$ cat config.mk
export PLATFORM = ihp-sg13g2
export DESIGN_NAME = layer6_packer
export DESIGN_NICKNAME = d
export VERILOG_FILES = /design/src/rtl/layer6_packer.sv
export SDC_FILE = /design/constraint.sdc
export NUM_CORES = 1
export LEC_CHECK = 0
export ABC_AREA = 0
export BUFFER_PORTS_ARGS = -buffer_cell sg13g2_buf_2
export CORE_ASPECT_RATIO = 0.7
export CORE_MARGIN = 30
export CORE_UTILIZATION = 30
export CTS_BUF_LIST = sg13g2_buf_8
export CTS_CLUSTER_SIZE = 6
export DETAILED_ROUTE_END_ITERATION = 16
export GPL_ROUTABILITY_DRIVEN = 0
export PLACE_DENSITY_LB_ADDON = 0.25
export SKIP_CTS_REPAIR_TIMING = 1
export SYNTH_ARGS = -nofsm -noshare
export SYNTH_HDL_FRONTEND = slang
export SYNTH_SLANG_ARGS = --single-unit
$ cat constraint.sdc
create_clock -name clk -period 7.91 [get_ports clk]
set_input_delay 0.3955 -clock clk [delete_from_list [all_inputs] [get_ports clk]]
set_output_delay 0.3955 -clock clk [all_outputs]
set_load 0.005 [all_outputs]
$ cat src/rtl/layer6_packer.sv
// Layer-6 write-side packer: groups LANES consecutive DATA_W-bit results into one
// SRAM word and writes it through port A of the layer-6 buffer.
// Optional feature macro: LAYER6_PACK_RELU_EN (negative results stored as zero).
module layer6_packer #(
   parameter int unsigned DATA_W = 16,
   parameter int unsigned LANES  = 8,
   parameter int unsigned DEPTH  = 64,
   parameter int unsigned AW     = 6
) (
   input  logic                    clk,
   input  logic                    rst,
   input  logic                    start,
   input  logic                    in_valid,
   input  logic [DATA_W-1:0]       in_data,
   input  logic                    in_last,
   output logic                    in_ready,
   output logic [AW-1:0]           sram_A,
   output logic [LANES*DATA_W-1:0] sram_DIA,
   output logic                    sram_WEAN,
   output logic                    sram_OEA,
   output logic [AW:0]             word_cnt,
   output logic                    done,
   output logic                    overflow
);

   localparam int unsigned WordW = LANES * DATA_W;
   localparam int unsigned LaneW = $clog2(LANES);
   localparam int unsigned CntW  = AW + 1;
   localparam logic [LaneW-1:0] LastLane = LaneW'(LANES - 1);
   localparam logic [CntW-1:0]  LastWord = CntW'(DEPTH - 1);

   typedef enum logic [1:0] {StIdle, StPack, StFlush, StDone} state_e;

   state_e            r_state;
   logic [LaneW-1:0]  r_lane;
   logic [WordW-1:0]  r_word;
   logic              r_final;
   logic              r_in_ready;
   logic [AW-1:0]     r_addr;
   logic [WordW-1:0]  r_dia;
   logic              r_wean;
   logic [CntW-1:0]   r_word_cnt;
   logic              r_done;
   logic              r_overflow;

   logic [DATA_W-1:0] w_data;
   logic [WordW-1:0]  w_word;
   logic              w_accept;
   logic              w_full;

   assign w_accept = in_valid & r_in_ready;
   // This word is the last one the SRAM can hold.
   assign w_full   = (r_word_cnt == LastWord);

   // Value actually stored for the incoming result.
   always_comb begin
`ifdef LAYER6_PACK_RELU_EN
      w_data = in_data[DATA_W-1] ? '0 : in_data;
`else
      w_data = in_data;
`endif
   end

   // Current word with the incoming result dropped into its lane; upper lanes stay zero.
   always_comb begin
      w_word = r_word;
      for (int k = 0; k < LANES; k++) begin
         if (r_lane == LaneW'(k)) begin
            w_word[k*DATA_W +: DATA_W] = w_data;
         end
      end
   end

   // Control FSM with all outputs registered.
   always_ff @(posedge clk or posedge rst) begin
      if (rst) begin
         r_state    <= StIdle;
         r_lane     <= '0;
         r_word     <= '0;
         r_final    <= 1'b0;
         r_in_ready <= 1'b0;
         r_addr     <= '0;
         r_dia      <= '0;
         r_wean     <= 1'b1;
         r_word_cnt <= '0;
         r_done     <= 1'b0;
         r_overflow <= 1'b0;
      end else begin
         r_wean <= 1'b1;
         r_done <= 1'b0;
         // A write issued last cycle has now landed: advance address and count.
         if (!r_wean) begin
            r_addr     <= r_addr + AW'(1);
            r_word_cnt <= r_word_cnt + CntW'(1);
         end
         case (r_state)
            StIdle, StDone: begin
               if (start) begin
                  r_state    <= StPack;
                  r_in_ready <= 1'b1;
                  r_lane     <= '0;
                  r_word     <= '0;
                  r_final    <= 1'b0;
                  r_addr     <= '0;
                  r_word_cnt <= '0;
                  r_overflow <= 1'b0;
               end
            end
            StPack: begin
               if (r_final) begin
                  // Final full word was written this cycle.
                  r_state <= StDone;
                  r_done  <= 1'b1;
                  r_final <= 1'b0;
               end else if (w_accept) begin
                  if (r_lane == LastLane) begin
                     r_dia  <= w_word;
                     r_wean <= 1'b0;
                     r_word <= '0;
                     r_lane <= '0;
                     if (in_last || w_full) begin
                        r_final    <= 1'b1;
                        r_in_ready <= 1'b0;
                        if (!in_last) begin
                           r_overflow <= 1'b1;
                        end
                     end
                  end else if (in_last) begin
                     // Partial word: lanes above this one are already zero.
                     r_dia      <= w_word;
                     r_wean     <= 1'b0;
                     r_word     <= '0;
                     r_lane     <= '0;
                     r_in_ready <= 1'b0;
                     r_state    <= StFlush;
                  end else begin
                     r_word <= w_word;
                     r_lane <= r_lane + LaneW'(1);
                  end
               end
            end
            StFlush: begin
               r_state <= StDone;
               r_done  <= 1'b1;
            end
            default: begin
               r_state <= StIdle;
            end
         endcase
      end
   end

   assign in_ready  = r_in_ready;
   assign sram_A    = r_addr;
   assign sram_DIA  = r_dia;
   assign sram_WEAN = r_wean;
   assign sram_OEA  = 1'b0;
   assign word_cnt  = r_word_cnt;
   assign done      = r_done;
   assign overflow  = r_overflow;

endmodule

$ cat ihp-sg13g2_excerpts/config.mk
# Excerpt of ihp-sg13g2/config.mk
# The design's config.mk overrides what is set with ?=.
export DONT_USE_CELLS += \
sg13g2_lgcp_1 \
sg13g2_sighold \
sg13g2_slgcp_1 \
sg13g2_dfrbp_2
export IO_PLACER_V ?= Metal2
export IO_PLACER_H ?= Metal3
export CORE_MARGIN ?= 17.5
export PLACE_DENSITY ?= 0.65
export MIN_ROUTING_LAYER    ?= Metal2
export MAX_ROUTING_LAYER    ?= Metal5
$ cat ihp-sg13g2_excerpts/tech.lef
# Excerpt of ihp-sg13g2/lef/sg13g2_tech.lef
LAYER Metal2
  TYPE ROUTING ;
  DIRECTION VERTICAL ;
  PITCH 0.48 ;
  WIDTH 0.20 ;
END Metal2
LAYER Metal3
  TYPE ROUTING ;
  DIRECTION HORIZONTAL ;
  PITCH 0.42 ;
  WIDTH 0.20 ;
END Metal3
LAYER Metal4
  TYPE ROUTING ;
  DIRECTION VERTICAL ;
  PITCH 0.48 ;
  WIDTH 0.20 ;
END Metal4
LAYER Metal5
  TYPE ROUTING ;
  DIRECTION HORIZONTAL ;
  PITCH 0.42 ;
  WIDTH 0.20 ;
END Metal5
# Excerpt of ihp-sg13g2/lef/sg13g2_stdcell.lef
SITE CoreSite
  CLASS CORE ;
  SIZE 0.48 BY 3.78 ;
END CoreSite
$ cat ihp-sg13g2_excerpts/setRC.tcl
# Excerpt of ihp-sg13g2/setRC.tcl
# kohm/um and pF/um, for estimates until the routed wires are extracted.
set_layer_rc -layer Metal2 -resistance 2.53519E-03 -capacitance 1.69121E-04
set_layer_rc -layer Metal3 -resistance 1.54329E-03 -capacitance 1.82832E-04
set_layer_rc -layer Metal4 -resistance 6.31424E-04 -capacitance 1.66454E-04
set_layer_rc -layer Metal5 -resistance 6.84051E-04 -capacitance 8.57431E-05
set_wire_rc -signal -resistance 2.07259E-03 -capacitance 1.73072E-04
set_wire_rc -clock -resistance 2.48603E-03 -capacitance 1.44812E-04
$ cat ihp-sg13g2_excerpts/cells.lib
/* Parts of the Liberty data used for synthesis and timing (excerpt, values as in the source). It
   holds, for a selection of cell families, the type with the most total area after synthesis (run
   1). It also covers part of the worst setup path after synthesis (run 1). Some of that path's arcs
   have their delay table, in full. The other tables are samples, cut to their first index points.
   Everything else is left out. */
/* ihp-sg13g2/lib/sg13g2_stdcell_typ_1p20V_25C.lib */
library (sg13g2_stdcell_typ_1p20V_25C) {
  delay_model : table_lookup;
  capacitive_load_unit (1,pf);
  leakage_power_unit : "1pW";
  time_unit : "1ns";
  voltage_unit : "1V";
  input_threshold_pct_fall : 50;
  input_threshold_pct_rise : 50;
  nom_temperature : 25;
  nom_voltage : 1.2;
  output_threshold_pct_fall : 50;
  output_threshold_pct_rise : 50;
  slew_lower_threshold_pct_fall : 20;
  slew_lower_threshold_pct_rise : 20;
  slew_upper_threshold_pct_fall : 80;
  slew_upper_threshold_pct_rise : 80;
  operating_conditions (sg13g2_stdcell_typ_1p20V_25C) {
    process : 1;
    temperature : 25;
    voltage : 1.2;
  }
  power_lut_template (POWER_7x7ds1) {
    variable_1 : input_transition_time;
    variable_2 : total_output_net_capacitance;
  }
  lu_table_template (TIMING_DELAY_7x7ds1) {
    variable_1 : input_net_transition;
    variable_2 : total_output_net_capacitance;
  }
  power_lut_template (passive_POWER_7x1ds1) {
    variable_1 : input_transition_time;
  }
  cell (sg13g2_a21oi_2) {
    area : 14.5152;
    pin (Y) {
      direction : "output";
      function : "!((A1*A2)+B1)";
      max_capacitance : 0.6;
      timing () {
        related_pin : "A2";
        timing_sense : negative_unate;
        timing_type : combinational;
        cell_rise (TIMING_DELAY_7x7ds1) {
          index_1 ("0.0186, 0.0966, 0.174, 0.3294, 0.6408, 1.263, 2.5074");
          index_2 ("0.001, 0.0468, 0.078, 0.1296, 0.216, 0.36, 0.6");
          values ( \
            "0.0509954, 0.185723, 0.276053, 0.425305, 0.674506, 1.09062, 1.78287", \
            "0.0785486, 0.218856, 0.309313, 0.458601, 0.708429, 1.12431, 1.81796", \
            "0.0945351, 0.246691, 0.338073, 0.487466, 0.737381, 1.15398, 1.84574", \
            "0.115043, 0.29586, 0.39299, 0.545452, 0.796008, 1.21197, 1.90491", \
            "0.139365, 0.374467, 0.487033, 0.653668, 0.913164, 1.33236, 2.02566", \
            "0.166534, 0.485578, 0.62723, 0.82579, 1.11708, 1.55978, 2.26214", \
            "0.203125, 0.633946, 0.824522, 1.08217, 1.43557, 1.9471, 2.70491" \
          );
        }
      }
    }
    pin (A1) {
      direction : "input";
      capacitance : 0.00581304;
      rise_capacitance : 0.00575811;
      fall_capacitance : 0.00586796;
    }
    pin (A2) {
      direction : "input";
      capacitance : 0.00608028;
      rise_capacitance : 0.00617136;
      fall_capacitance : 0.0059892;
    }
    pin (B1) {
      direction : "input";
      capacitance : 0.00564011;
      rise_capacitance : 0.00578165;
      fall_capacitance : 0.00549856;
    }
  }
  cell (sg13g2_buf_4) {
    area : 14.5152;
    pin (X) {
      direction : "output";
      function : "A";
      max_capacitance : 1.2;
      timing () {
        related_pin : "A";
        timing_sense : positive_unate;
        timing_type : combinational;
        cell_fall (TIMING_DELAY_7x7ds1) {
          index_1 ("0.0186, 0.0966, 0.174, 0.3294, 0.6408, 1.263, 2.5074");
          index_2 ("0.001, 0.0936, 0.156, 0.2592, 0.432, 0.72, 1.2");
          values ( \
            "0.0624446, 0.126646, 0.162059, 0.219971, 0.3164, 0.47678, 0.744084", \
            "0.0998451, 0.165055, 0.200625, 0.258456, 0.354944, 0.515315, 0.782426", \
            "0.124525, 0.191821, 0.227359, 0.285247, 0.381483, 0.541902, 0.809068", \
            "0.159644, 0.231784, 0.267445, 0.325087, 0.421314, 0.581694, 0.848629", \
            "0.206049, 0.287523, 0.324136, 0.381138, 0.476863, 0.636349, 0.903047", \
            "0.260422, 0.356317, 0.393672, 0.451581, 0.546171, 0.704788, 0.970741", \
            "0.316414, 0.433542, 0.476436, 0.536923, 0.632485, 0.792146, 1.05667" \
          );
        }
      }
    }
    pin (A) {
      direction : "input";
      capacitance : 0.00370215;
      rise_capacitance : 0.0038592;
      fall_capacitance : 0.00354511;
    }
  }
  cell (sg13g2_dfrbpq_1) {
    area : 48.9888;
    cell_leakage_power : 510.516;
    pin (Q) {
      direction : "output";
      function : "IQ";
      max_capacitance : 0.3;
    }
    pin (CLK) {
      direction : "input";
      capacitance : 0.00276968;
      rise_capacitance : 0.00296935;
      fall_capacitance : 0.00253673;
      internal_power () {
        rise_power (passive_POWER_7x1ds1) {
          index_1 ("0.0186, 0.0966, 0.174");
          values ( \
            "0.0110468, 0.0106605, 0.0106869" \
          );
        }
      }
    }
    pin (D) {
      direction : "input";
      capacitance : 0.00141962;
      rise_capacitance : 0.00140953;
      fall_capacitance : 0.00142972;
    }
    pin (RESET_B) {
      direction : "input";
      capacitance : 0.00508666;
      rise_capacitance : 0.00509659;
      fall_capacitance : 0.00507838;
    }
    ff (IQ,IQN) {
      clear : "RESET_B'";
      clocked_on : "CLK";
      next_state : "D";
    }
  }
  cell (sg13g2_nand2_1) {
    area : 7.2576;
    cell_leakage_power : 81.2456;
    pin (Y) {
      direction : "output";
      function : "!(A*B)";
      max_capacitance : 0.3;
    }
    pin (A) {
      direction : "input";
      capacitance : 0.00288593;
      rise_capacitance : 0.00292764;
      fall_capacitance : 0.00284422;
    }
    pin (B) {
      direction : "input";
      capacitance : 0.00297812;
      rise_capacitance : 0.00309603;
      fall_capacitance : 0.0028602;
    }
  }
  cell (sg13g2_nand3_1) {
    area : 9.072;
    pin (Y) {
      direction : "output";
      function : "!(A*B*C)";
      max_capacitance : 0.3;
      timing () {
        related_pin : "A";
        timing_sense : negative_unate;
        timing_type : combinational;
        cell_fall (TIMING_DELAY_7x7ds1) {
          index_1 ("0.0186, 0.0966, 0.174, 0.3294, 0.6408, 1.263, 2.5074");
          index_2 ("0.001, 0.0234, 0.039, 0.0648, 0.108, 0.18, 0.3");
          values ( \
            "0.0439296, 0.180243, 0.273306, 0.426913, 0.684112, 1.11264, 1.82685", \
            "0.0694206, 0.217081, 0.310674, 0.464647, 0.722055, 1.15111, 1.86538", \
            "0.0856332, 0.252329, 0.347774, 0.502035, 0.759518, 1.18809, 1.90242", \
            "0.108146, 0.311207, 0.416124, 0.575859, 0.834069, 1.2623, 1.97746", \
            "0.140848, 0.401689, 0.527262, 0.708536, 0.98259, 1.41476, 2.12781", \
            "0.187646, 0.531913, 0.692326, 0.915855, 1.23504, 1.70455, 2.43509", \
            "0.254861, 0.712685, 0.926169, 1.21319, 1.61689, 2.17871, 2.99382" \
          );
        }
      }
    }
    pin (A) {
      direction : "input";
      capacitance : 0.00287977;
      rise_capacitance : 0.00291574;
      fall_capacitance : 0.0028438;
    }
    pin (B) {
      direction : "input";
      capacitance : 0.00300949;
      rise_capacitance : 0.00311491;
      fall_capacitance : 0.00290407;
    }
    pin (C) {
      direction : "input";
      capacitance : 0.00297917;
      rise_capacitance : 0.00310025;
      fall_capacitance : 0.00285809;
    }
  }
  cell (sg13g2_o21ai_1) {
    area : 9.072;
    cell_leakage_power : 126.64;
    pin (Y) {
      direction : "output";
      function : "!((A1+A2)*B1)";
      max_capacitance : 0.3;
      internal_power () {
        related_pin : "B1";
        rise_power (POWER_7x7ds1) {
          index_1 ("0.0186, 0.0966");
          index_2 ("0.001, 0.0234, 0.039");
          values ( \
            "0.00172614, 0.00224959, 0.00224182", \
            "0.00156982, 0.00200902, 0.00204874" \
          );
        }
      }
    }
    pin (A1) {
      direction : "input";
      capacitance : 0.00337155;
      rise_capacitance : 0.00346418;
      fall_capacitance : 0.00327892;
    }
    pin (A2) {
      direction : "input";
      capacitance : 0.0033406;
      rise_capacitance : 0.00352754;
      fall_capacitance : 0.00315366;
    }
    pin (B1) {
      direction : "input";
      capacitance : 0.00320963;
      rise_capacitance : 0.00329962;
      fall_capacitance : 0.00311964;
    }
  }
}
After elaboration in Yosys (flattened, before gate mapping) --
Index checks and enable logic that the tools add are counted.
Storage, ports and cells: flip-flop bits (word level) 279, bits in latches 0, RAM bits 0, memory bits (read-only) 0, input bits 21, output and inout bits 146, memories 0
Operators by class: $add $sub $neg 3, $mul 0, div/mod/pow operators 0, order comparisons 0, equal/unequal tests 22, shifts and indexed selects 0, muxes and demuxes 60, bitwise logic cells 2, reductions and logical operators 12
Operator list (number):
- $mux 128 | 7
- $pmux 128 s2 | 1
- $mux 16 | 8
- $mux 1 | 22
- $mux 7 | 3
- $mux 6 | 3
- $mux 3 | 5
- $ne 3x3->1 const B | 5
- $eq 3x3->1 const B | 4
- $ne 2x2->1 const B | 6
- $reduce_and 4->1 | 3
- $mux 2 | 5
- $pmux 1 s2 | 4
- $add 7x1->7 const B | 1
- $eq 7x6->1 const B | 1
- $reduce_and 7->1 | 1
- $add 6x1->6 const B | 1
- $eq 3x2->1 const B | 2
- $pmux 2 s3 | 1
- $pmux 3 s2 | 1
- $reduce_and 6->1 | 1
- $eq 2x2->1 const B | 2
- $reduce_bool 2->1 | 2
- $add 3x1->3 const B | 1
- 9 further kinds | 9

Longest topological paths before layout --
Gate-level depths: netlist (run 1).
depth after elaboration 7, mapped depth 11, gate-level depth less buffers 5

Least setup slack after synthesis (run 1) --
No wires, ideal clock.
path kind input-to-reg, start in start, end reg r_word[80], setup time 128 ps, data arrival time 1124 ps, data required time 7782 ps, setup slack 6658 ps, cell stages on the path 8, path through buf_1 -> nand3_1 -> buf_2 -> a21oi_2 -> nand2b_1 -> buf_4 -> buf_4 -> o21ai_1
On the way: longest elaborated chain between the ends 2
Ends and longest elaborated chain:
- start, declared | RTL line 12 | input logic start,
- $ne 2x2->1 (no line)
- $reduce_and 4->1 (no line)
- end signal, assigned | RTL line 137 | r_word <= w_word;
- end, declared | RTL line 36 | logic [WordW-1:0] r_word;
No other way between the ends. A chain may end at the register's enable or synchronous reset.

Worst setup path after layout (run 1) --
start reg r_state[0], end reg r_word[96]
On the way: longest elaborated chain between the ends 4
Ends and longest elaborated chain:
- start, declared | RTL line 34 | state_e r_state;
- start signal, assigned | RTL line 77 | r_state <= StIdle;
- start signal, assigned | RTL line 99 | r_state <= StPack;
- start signal, assigned | RTL line 112 | r_state <= StDone;
- $eq 2x2->1 or $logic_not 2->1 (tied branches) | RTL line 96 | case (r_state)
- $reduce_or 2->1 | RTL line 96
- $ne 2x2->1 (no line) or $reduce_bool 2->1 (tied branches)
- $reduce_and 4->1 (no line)
Several ways; a longest one is shown, not always the timed one.

The excerpt's cells in the synthesized netlist (run 1) --
Cells by type:
- dfrbpq_1 | number 279, area of all instances 13667.9 µm²
- o21ai_1 | number 255, area of all instances 2313.4 µm²
- nand2_1 | number 252, area of all instances 1828.9 µm²
- buf_4 | number 44, area of all instances 638.7 µm²
- a21oi_2 | number 8, area of all instances 116.1 µm²
- nand3_1 | number 8, area of all instances 72.6 µm²
- other types (27) | number 442, area of all instances 4174.9 µm²
- total | number 1288, area of all instances 22812.4 µm²

Cell delays on the worst setup path before layout (run 1) --
No wires, ideal clock.
Start of the path: path kind input-to-reg, input arrival 0.3955 ns
Arcs:
- buf_1 | timing arc A to X, edges rise to rise, input transition 0.0000 ns, output load 0.0175 pF, cell delay 0.0899 ns
- nand3_1 | timing arc A to Y, edges rise to fall, input transition 0.0798 ns, output load 0.0026 pF, cell delay 0.0741 ns
- buf_2 | timing arc A to X, edges fall to fall, input transition 0.0570 ns, output load 0.0325 pF, cell delay 0.1217 ns
- a21oi_2 | timing arc A2 to Y, edges fall to rise, input transition 0.0619 ns, output load 0.0182 pF, cell delay 0.1180 ns
- nand2b_1 | timing arc B to Y, edges rise to fall, input transition 0.1077 ns, output load 0.0036 pF, cell delay 0.0756 ns
- buf_4 | timing arc A to X, edges fall to fall, input transition 0.0446 ns, output load 0.0225 pF, cell delay 0.0898 ns
- buf_4 | timing arc A to X, edges fall to fall, input transition 0.0328 ns, output load 0.0315 pF, cell delay 0.0905 ns
- o21ai_1 | timing arc A2 to Y, edges fall to rise, input transition 0.0390 ns, output load 0.0014 pF, cell delay 0.0691 ns
End of the path: data arrival time 1.1243 ns, data required time 7.7819 ns, setup slack 6.6576 ns

==> reports/metrics.yaml, run 1 <==
cells_and_area:
  layout-drive-gt1-share_pct: 15.0
  fillers: 4886
  antenna_cells: 0
  ff_latch_area_um2: 13700
  multi_input_area_um2: 7470
  area_growth_pct: 12.7
  nNetsFinal: 1596
synthesis:
  yosysSeqAreaShare_pct: 59.9
  syn-num-nets: 1309
  syn-cell-area_um2: 22800
  synth_area_leaders: "dfrbpq_1 (60%), o21ai_1 (10%), nand2_1 (8.0%)"
  synth_seq_cells: 279
  netlist_top_cells_count: "dfrbpq_1 (279), o21ai_1 (255), nand2_1 (252)"
  synth_top_area_cell: "dfrbpq_1"
  syn_area_per_cell_um2: 17.7
  netlist_instances: 1288
  synthFlopType: "dfrbpq_1"
  synth_most_common_cell: "dfrbpq_1"
  ys_warn_count: 1
  synth_top_cell_area_share_pct: 59.9
  synth.distinct_cells: 33
floorplanning:
  die_h_um: 291
  nWellTaps: 0
  io-pin-count: 167
  placementRows: 60
  die_w_um: 390
  initial_core_util_pct: 30.5
  core_um2: 74700
  dieArea_um2: 113000
min_path:
  min_path_cells: 1
  hold_class: "flop to flop"
sta:
  hold_ws_ns: 0.274
  rsz0062_at_grt: "false"
  post-route-period-util_pct: 26.6
  drv_fanout: 0
  slew_headroom_pct: 80.5
  drv_slew: 0
  finalHoldViolations: 0
  fmax_ghz: 0.475
  setup_viol: 0
  tns_ns: 0
  skew_ns: 0.0110
  fin_crit_ns: 2.11
  tightestPinTransition_ns: 0.488
worst_setup_path:
  critical_path_arrival_ns: 2.27
  startpoint_type: "flop"
  path_max_fanout: 8
  reg2regPathDepth: 8
  path_class: "flop to flop"
  crit_required_ns: 8.07
  end_kind: "flop"
routing:
  routed_via_density: 6.11
  wl_metal2_mm: 28.8
  wl_metal4_um: 258
  first_pass_iters: 4
  vias: 9620
  routed-wl-metal3_mm: 26.7
  ant_nets: 0
  route.detailed.drc: 0
  avgRoutedWirePerCell_um: 35.4
  top_layer_used: "Metal4"
  finalWirelength_mm: 55.8
  first_iter_violations: 315
status:
  outcome: "complete, no violations"
global_routing:
  grt_pass1_wl_mm: 81.3
  track_usage_pct: 6.31
  grt_max_degree: 9
  grt-ovfl-total: 0
  antenna_found_initial: 0
  grt_pass1_vias: 10272
clock_network:
  cts_tree: "done"
  numCtsBuffers: 56
  clk_latency_ns: 0.30
  cts_buffer_depth: 3
  cts-root-buf: "buf_8"
  h-tree-depth: 3
  clkTransAtPathRegs_ns: 0.03
  cts_sinks: 279
pwr:
  vdd_drop_max_mv: 1.39
  p_leak_uw: 3.17
  power_density_nw_per_um2: 154
run:
  drv_cap: 0
place:
  detailed_place_hpwl_mm: 43.9
  place.port_buffers: 165
-- registers in the layout, summed over array words and instances, names as in the netlist --
name and count:
r_word 128, sram_DIA 128, overflow 1, r_state 2, done 1, sram_A 6
sram_WEAN 1, word_cnt 7, in_ready 1, r_final 1, r_lane 3
-- per-stage QoR --
| step | power, uW | util [%] | cells | worst slack [ns] | cell area (um^2) |
|---|---|---|---|---|---|
| 2_1_floorplan | 2820 | - | 1288 | 2.60 | 22800 |
| 3_3_place_gp | 3070 | 32.6 | 1517 | 5.78 | 24300 |
| 3_5_place_dp | 3080 | 32.6 | 1517 | 5.71 | 24300 |
| 4_1_cts | 4000 | 34.4 | 1575 | 5.83 | 25700 |
| 5_1_grt | 4140 | 34.4 | 1575 | 5.66 | 25700 |
| 6_report | 3970 | 34.4 | 1575 | 5.80 | 25700 |
-- critical path, stage by stage, from the launching register on --
cell	delay, ns
dfrbpq_1	0.24
nor2b_2	0.14
buf_1	0.17
nand4_1	0.46
a21oi_2	0.34
nand2b_1	0.13
buf_1	0.17
buf_1	0.19
o21ai_1	0.12
-- final cells by class --
cell class,count,area share [%]
Sequential cell,279,53.2
Multi-Input combinational cell,819,29.1
Timing Repair Buffer,339,10.7
Clock buffer,58,5.32
Inverter,79,1.67
Tie cell,1,0.0282
-- logic make-up after synthesis --
group	Yosys count	share of synthesized area, %
XOR/XNOR	13	0.827
AO/OA/AOI/OAI	347	14.0
flip-flops	279	59.9
multiplexers	48	3.82
AND/OR/NAND/NOR	411	14.1
buffers and inverters	189	7.32
other	1	0.0318
-- placed cells by master, fill, tap and decap left out, types with 3 or more instances in the layout --
master / Yosys / final
dfrbpq_1: 279 / 279
nand2b_1: 6 / 6
nand3_1: 8 / 8
nor2_1: 69 / 69
a21oi_2: 8 / 8
a21oi_1: 82 / 82
o21ai_1: 255 / 255
buf_8: 6 / 58
nor3_1: 19 / 19
nand2_1: 252 / 252
mux2_1: 48 / 48
buf_1: 47 / 174
inv_1: 79 / 79
xor2_1: 7 / 7
nor2b_1: 33 / 33
nand4_1: 7 / 7
or4_1: 3 / 3
xnor2_1: 6 / 6
buf_2: 13 / 165
-- report_power, final --
part	internal (uW)	total, uW	switching [uW]
combinational	272	719	447
sequential	2240	2320	84.0
clock	538	926	385
-- per-layer routing --
layer | GRT usage, % | up-vias
Metal1 | - | 5035
Metal2 | 14.5 | 4531
Metal3 | 11.1 | 54
Metal4 | 0 | 0
Metal5 | 0 | -
-- worst paths after layout --
check                                  from  slack, ns             to
worst max-delay path             r_state[0]       5.80     r_word[96]
worst min-delay path            r_word[115]       0.27    r_word[115]
worst max register to register   r_state[0]       5.80     r_word[96]
worst min register to register  r_word[115]       0.27    r_word[115]
max in group asynchronous               rst       6.16  sram_DIA[108]
min in group asynchronous               rst       0.59     r_word[31]
Power figures use the tool's default switching activity.
==> run 2, diff against run 1 <==
clock period = 1.8 ns   (was 7.91 ns; I/O delays follow)
==> run 2 against run 1 <==
Clock-buffer cell count did not move. Combinational power rose to 4.6 times the previous value. Non-clock buffer count rose by 29. Highest routed layer is now Metal5.
==> reports/metrics.yaml, run 2 (synthesized netlist as in run 1, its figures left out) <==
sta:
  fmax_ghz: 0.616
  tns_ns: 0
  finalHoldViolations: 0
  drv_slew: 0
  setup_viol: 0
  rsz0062_at_grt: "false"
  drv_fanout: 0
  slew_headroom_pct: 82.3
  fin_crit_ns: 1.62
  timing.final.ws_setup_ns: 0.177
  tightestPinTransition_ns: 0.445
  post-route-period-util_pct: 90.1
  skew_ns: 0.00799
cells_and_area:
  area_growth_pct: 14.6
  final_common_cell: "dfrbpq_1"
  antenna_cells: 0
  final_util_pct: 35.0
  instances_no_fill: 1604
  design_area_um2: 26200
  layout-drive-gt1-share_pct: 16.4
  nNetsFinal: 1625
  final_cell_mix: "dfrbpq_1 (279), o21ai_1 (255), nand2_1 (252)"
global_routing:
  grt_max_degree: 9
  antenna_found_initial: 0
  grt-ovfl-total: 0
  track_usage_pct: 6.43
  grt_pass1_wl_mm: 82.6
  grt_pass1_vias: 10390
place:
  place.port_buffers: 165
  place_inst: 1537
  detailed_place_hpwl_mm: 44.7
  post-place-ws_ns: 0.203
  place_area_um2: 24600
routing:
  routed-wl-metal3_mm: 26.8
  routed_via_density: 6.07
  first_pass_iters: 4
  vias: 9743
  wl_metal4_um: 675
  first_iter_violations: 372
  avgRoutedWirePerCell_um: 35.6
  route.detailed.drc: 0
  wl_metal2_mm: 29.6
  ant_nets: 0
  finalWirelength_mm: 57.1
pwr:
  p_leak_uw: 3.16
  power_density_nw_per_um2: 673
  vdd_drop_max_mv: 9.72
floorplanning:
  placementRows: 60
  io-pin-count: 167
  dieArea_um2: 113000
  nWellTaps: 0
  die_h_um: 291
  die_w_um: 390
  core_um2: 74700
  initial_core_util_pct: 30.5
worst_setup_path:
  worstPathCellList: "nor2b_2, buf_1, nand4_1, a21oi_2, nand2_2, buf_1, o21ai_1"
  crit_top_cell: "buf_1"
  startpoint_type: "flop"
  path_class: "flop to flop"
  path_max_fanout: 8
  critical_path_arrival_ns: 1.78
  end_kind: "flop"
  crit_path_top_delay_cell: "a21oi_2"
  critPathBufInv: 2
  crit_required_ns: 1.96
  critPathTopFamily: "simple AND/OR/NAND/NOR gates"
  cpPeakStageDelay_ns: 0.27
clock_network:
  cts-root-buf: "buf_8"
  clk_latency_ns: 0.30
  numCtsBuffers: 56
  h-tree-depth: 3
  cts_sinks: 279
  cts_buffer_depth: 3
  clkTransAtPathRegs_ns: 0.03
  cts_tree: "done"
run:
  drv_cap: 0
min_path:
  hold_class: "input pin to flop"
status:
  outcome: "complete, no violations"
-- run 2: changes by cell type in the layout (fill, tap and decap cells not counted), sizes merged --
cell / previous run / this run
buf: 397 / 417
dlygate4sd3: 0 / 9
-- run 2: where the power goes --
part	total, uW	switching [uW]	internal (uW)
logic	3330	2020	1310
clock network	4050	1680	2360
registers	10200	371	9840
total	17600	4070	13500
-- run 2: tightest hold or removal path, cell delays in order --
cell and delay [ns]:
buf_2 0.09, nand2_1 0.04, o21ai_1 0.05
-- run 2: final timing paths --
kind,slack [ns],end,start,cells past startpoint
worst max register to register,0.18,r_word[63],r_state[0],7
min in group asynchronous,0.15,r_word[77],rst,3
max in group asynchronous,1.12,sram_DIA[107],rst,5
worst min register to register,0.27,r_word[117],r_word[117],1
worst max-delay path,0.18,r_word[63],r_state[0],7
worst min-delay path,0.02,r_word[38],in_data[6],3
-- run 2: routing by layer --
layer	vias up	GRT usage (%)	share of wire, %
Metal1	5088	-	-
Metal3	114	11.0	47
Metal4	2	0	1.2
Metal5	-	0	0.0035
Metal2	4539	15.1	52
-- run 2: final cells by class --
class / count / area, um^2
Inverter: 79 / 435
Timing Repair Buffer: 368 / 3200
Tie cell: 1 / 7.26
Multi-Input combinational cell: 819 / 7470
Fill cell: 4830 / 48500
Clock buffer: 58 / 1370
Sequential cell: 279 / 13700
-- run 2: per-stage QoR --
step / hold WS (ns) / total power [uW]
floorplan: 0.186 / 12300
global placement: 0.266 / 13600
detailed placement: 0.268 / 13700
CTS: -0.0200 / 17700
global route: 0.00132 / 18400
finish: 0.0150 / 17600
==> run 3, diff against run 2 <==
clock period = 1.51 ns   (was 1.8 ns; I/O delays follow)
==> run 3 against run 2 <==
Total power up 20%. Critical endpoint is now sram_DIA[107]. Final area up 1.8%. Largest cell class unchanged. Via count up 1.4%. Sequential cell count unchanged. Clock skew down 0.00063 ns. Combinational power up 25%. Non-clock buffer count up 30.
==> reports/metrics.yaml, run 3 (synthesized netlist as in run 1, its figures left out) <==
pwr:
  combPwrFrac_pct: 19.6
  p_leak_uw: 3.14
  pwr-share-seq_pct: 57.6
  p_clk_share_pct: 22.7
  swShare_pct: 23.1
  power_density_nw_per_um2: 794
  intPower_uw: 16300
  p_sw_uw: 4880
  vdd_drop_max_mv: 19.6
place:
  place.port_buffers: 165
  detailed_place_hpwl_mm: 44.9
  place_area_um2: 25000
worst_setup_path:
  crit_required_ns: 1.68
  crit_top_cell: "buf_1"
  end_kind: "flop"
  critical_path_arrival_ns: 1.57
  worstReg2RegEnd: "sram_DIA[107]"
  timing.rr.start: "r_lane[1]"
  reg2regPathDepth: 8
  rrSetupSlack_ns: 0.11
  cpPeakStageDelay_ns: 0.22
  startpoint_type: "flop"
  worstPathCellList: "buf_1, nand3b_1, buf_1, buf_1, buf_1, buf_1, a21oi_1, o21ai_1"
  path_class: "flop to flop"
  path_max_fanout: 8
  crit_path_top_delay_cell: "dfrbpq_1"
global_routing:
  grt_max_degree: 9
  grt-ovfl-total: 0
  grt_pass1_wl_mm: 83.0
  grt_pass1_vias: 10560
  antenna_found_initial: 0
  track_usage_pct: 6.44
floorplanning:
  placementRows: 60
  core_um2: 74700
  io-pin-count: 167
  die_h_um: 291
  initial_core_util_pct: 30.5
  die_w_um: 390
  nWellTaps: 0
  dieArea_um2: 113000
clock_network:
  numCtsBuffers: 56
  h-tree-depth: 3
  cts_sinks: 279
  cts_tree: "done"
  clk_latency_ns: 0.29
  cts_buffer_depth: 3
  clkTransAtPathRegs_ns: 0.03
  cts-root-buf: "buf_8"
sta:
  skew_ns: 0.00736
  drv_slew: 0
  fin_crit_ns: 1.40
  tns_ns: 0
  rsz0062_at_grt: "false"
  tightestPinTransition_ns: 0.379
  setup_viol: 0
  slew_headroom_pct: 84.9
  post-route-period-util_pct: 93.0
  fmax_ghz: 0.712
  drv_fanout: 0
  hold_ws_ns: 0.0248
  finalHoldViolations: 0
routing:
  first_pass_iters: 4
  finalWirelength_mm: 57.2
  route.detailed.drc: 0
  ant_nets: 0
  vias: 9879
  avgRoutedWirePerCell_um: 35.0
  routed_via_density: 6.05
  first_iter_violations: 379
min_path:
  hold_start: "in_data[9]"
  hold-path-endpoint: "r_word[41]"
  min_path_cells: 3
  hold_class: "input pin to flop"
cells_and_area:
  area_growth_pct: 16.6
  final_cell_mix: "dfrbpq_1 (278), o21ai_1 (255), nand2_1 (252)"
  layout-drive-gt1-share_pct: 18.7
  nNetsFinal: 1655
  antenna_cells: 0
  design_area_um2: 26600
  fillers: 4819
  final_common_cell: "dfrbpq_1"
run:
  drv_cap: 0
status:
  outcome: "complete, no violations"
run 3: cell types whose count changed in the layout (fill, tap and decap cells not counted):
cell / before / now
buf_1: 169 / 156
buf_2: 182 / 207
buf_4: 1 / 10
buf_8: 65 / 71
dfrbpq_1: 279 / 278
dfrbpq_2: 0 / 1
dlygate4sd3_1: 9 / 12
nor2_1: 69 / 68
nor2_2: 1 / 2
run 3: power groups by stage:
stage          sequential [uW]  clock, uW  combinational, uW
6_report                 12200       4800               4150
4_1_cts                  12200       4870               4190
3_5_place_dp             12300          0               4160
2_1_floorplan            12200          0               2500
5_1_grt                  12300       5160               4640
3_3_place_gp             12300          0               4150
run 3: metal layers:
metal	global-route usage (%)	wire [um]	vias up
Metal1	-	-	5150
Metal2	14.9	29400	4646
Metal3	11.2	27100	83
Metal4	0	635	0
Metal5	0	0	-
run 3: critical path, delay by kind of cell (launching register included):
kind / cells / cell delay (ns)
AOI/OAI and AO/OA: 2 / 0.17
DFF: 1 / 0.22
and+or+nand+nor: 1 / 0.20
buffers and inverters: 5 / 0.71
run 3: how the worst max path moves through the flow:
stage,from,end,cells after the start
6_report,r_lane[1],sram_DIA[107],8
5_1_grt,r_lane[2],sram_DIA[119],7
4_1_cts,r_state[0],r_word[83],6
3_5_place_dp,r_state[0],r_word[84],6
3_3_place_gp,r_state[0],r_word[81],6
2_1_floorplan,rst,done,1
run 3: final cells by class:
type / count / area [um^2] / share of cell area (%)
sequential: 279 / 13700 / 51.4
multi-input combinational: 819 / 7470 / 28.1
timing repair buffer: 398 / 3660 / 13.7
clock buffer: 58 / 1370 / 5.14
inverter: 79 / 435 / 1.64
tie: 1 / 7.26 / 0.0273
run 3: metrics by stage:
stage	std cells	utilization (%)	setup slack, ns	total power [uW]
final	1634	35.6	0.106	21100
after global routing	1634	35.6	0.00244	22100
after CTS	1619	35.3	0.0510	21300
after detailed placement	1561	33.5	0.0673	16400
after global placement	1559	33.4	0.124	16400
after floorplan	1288	-	0.00589	14700
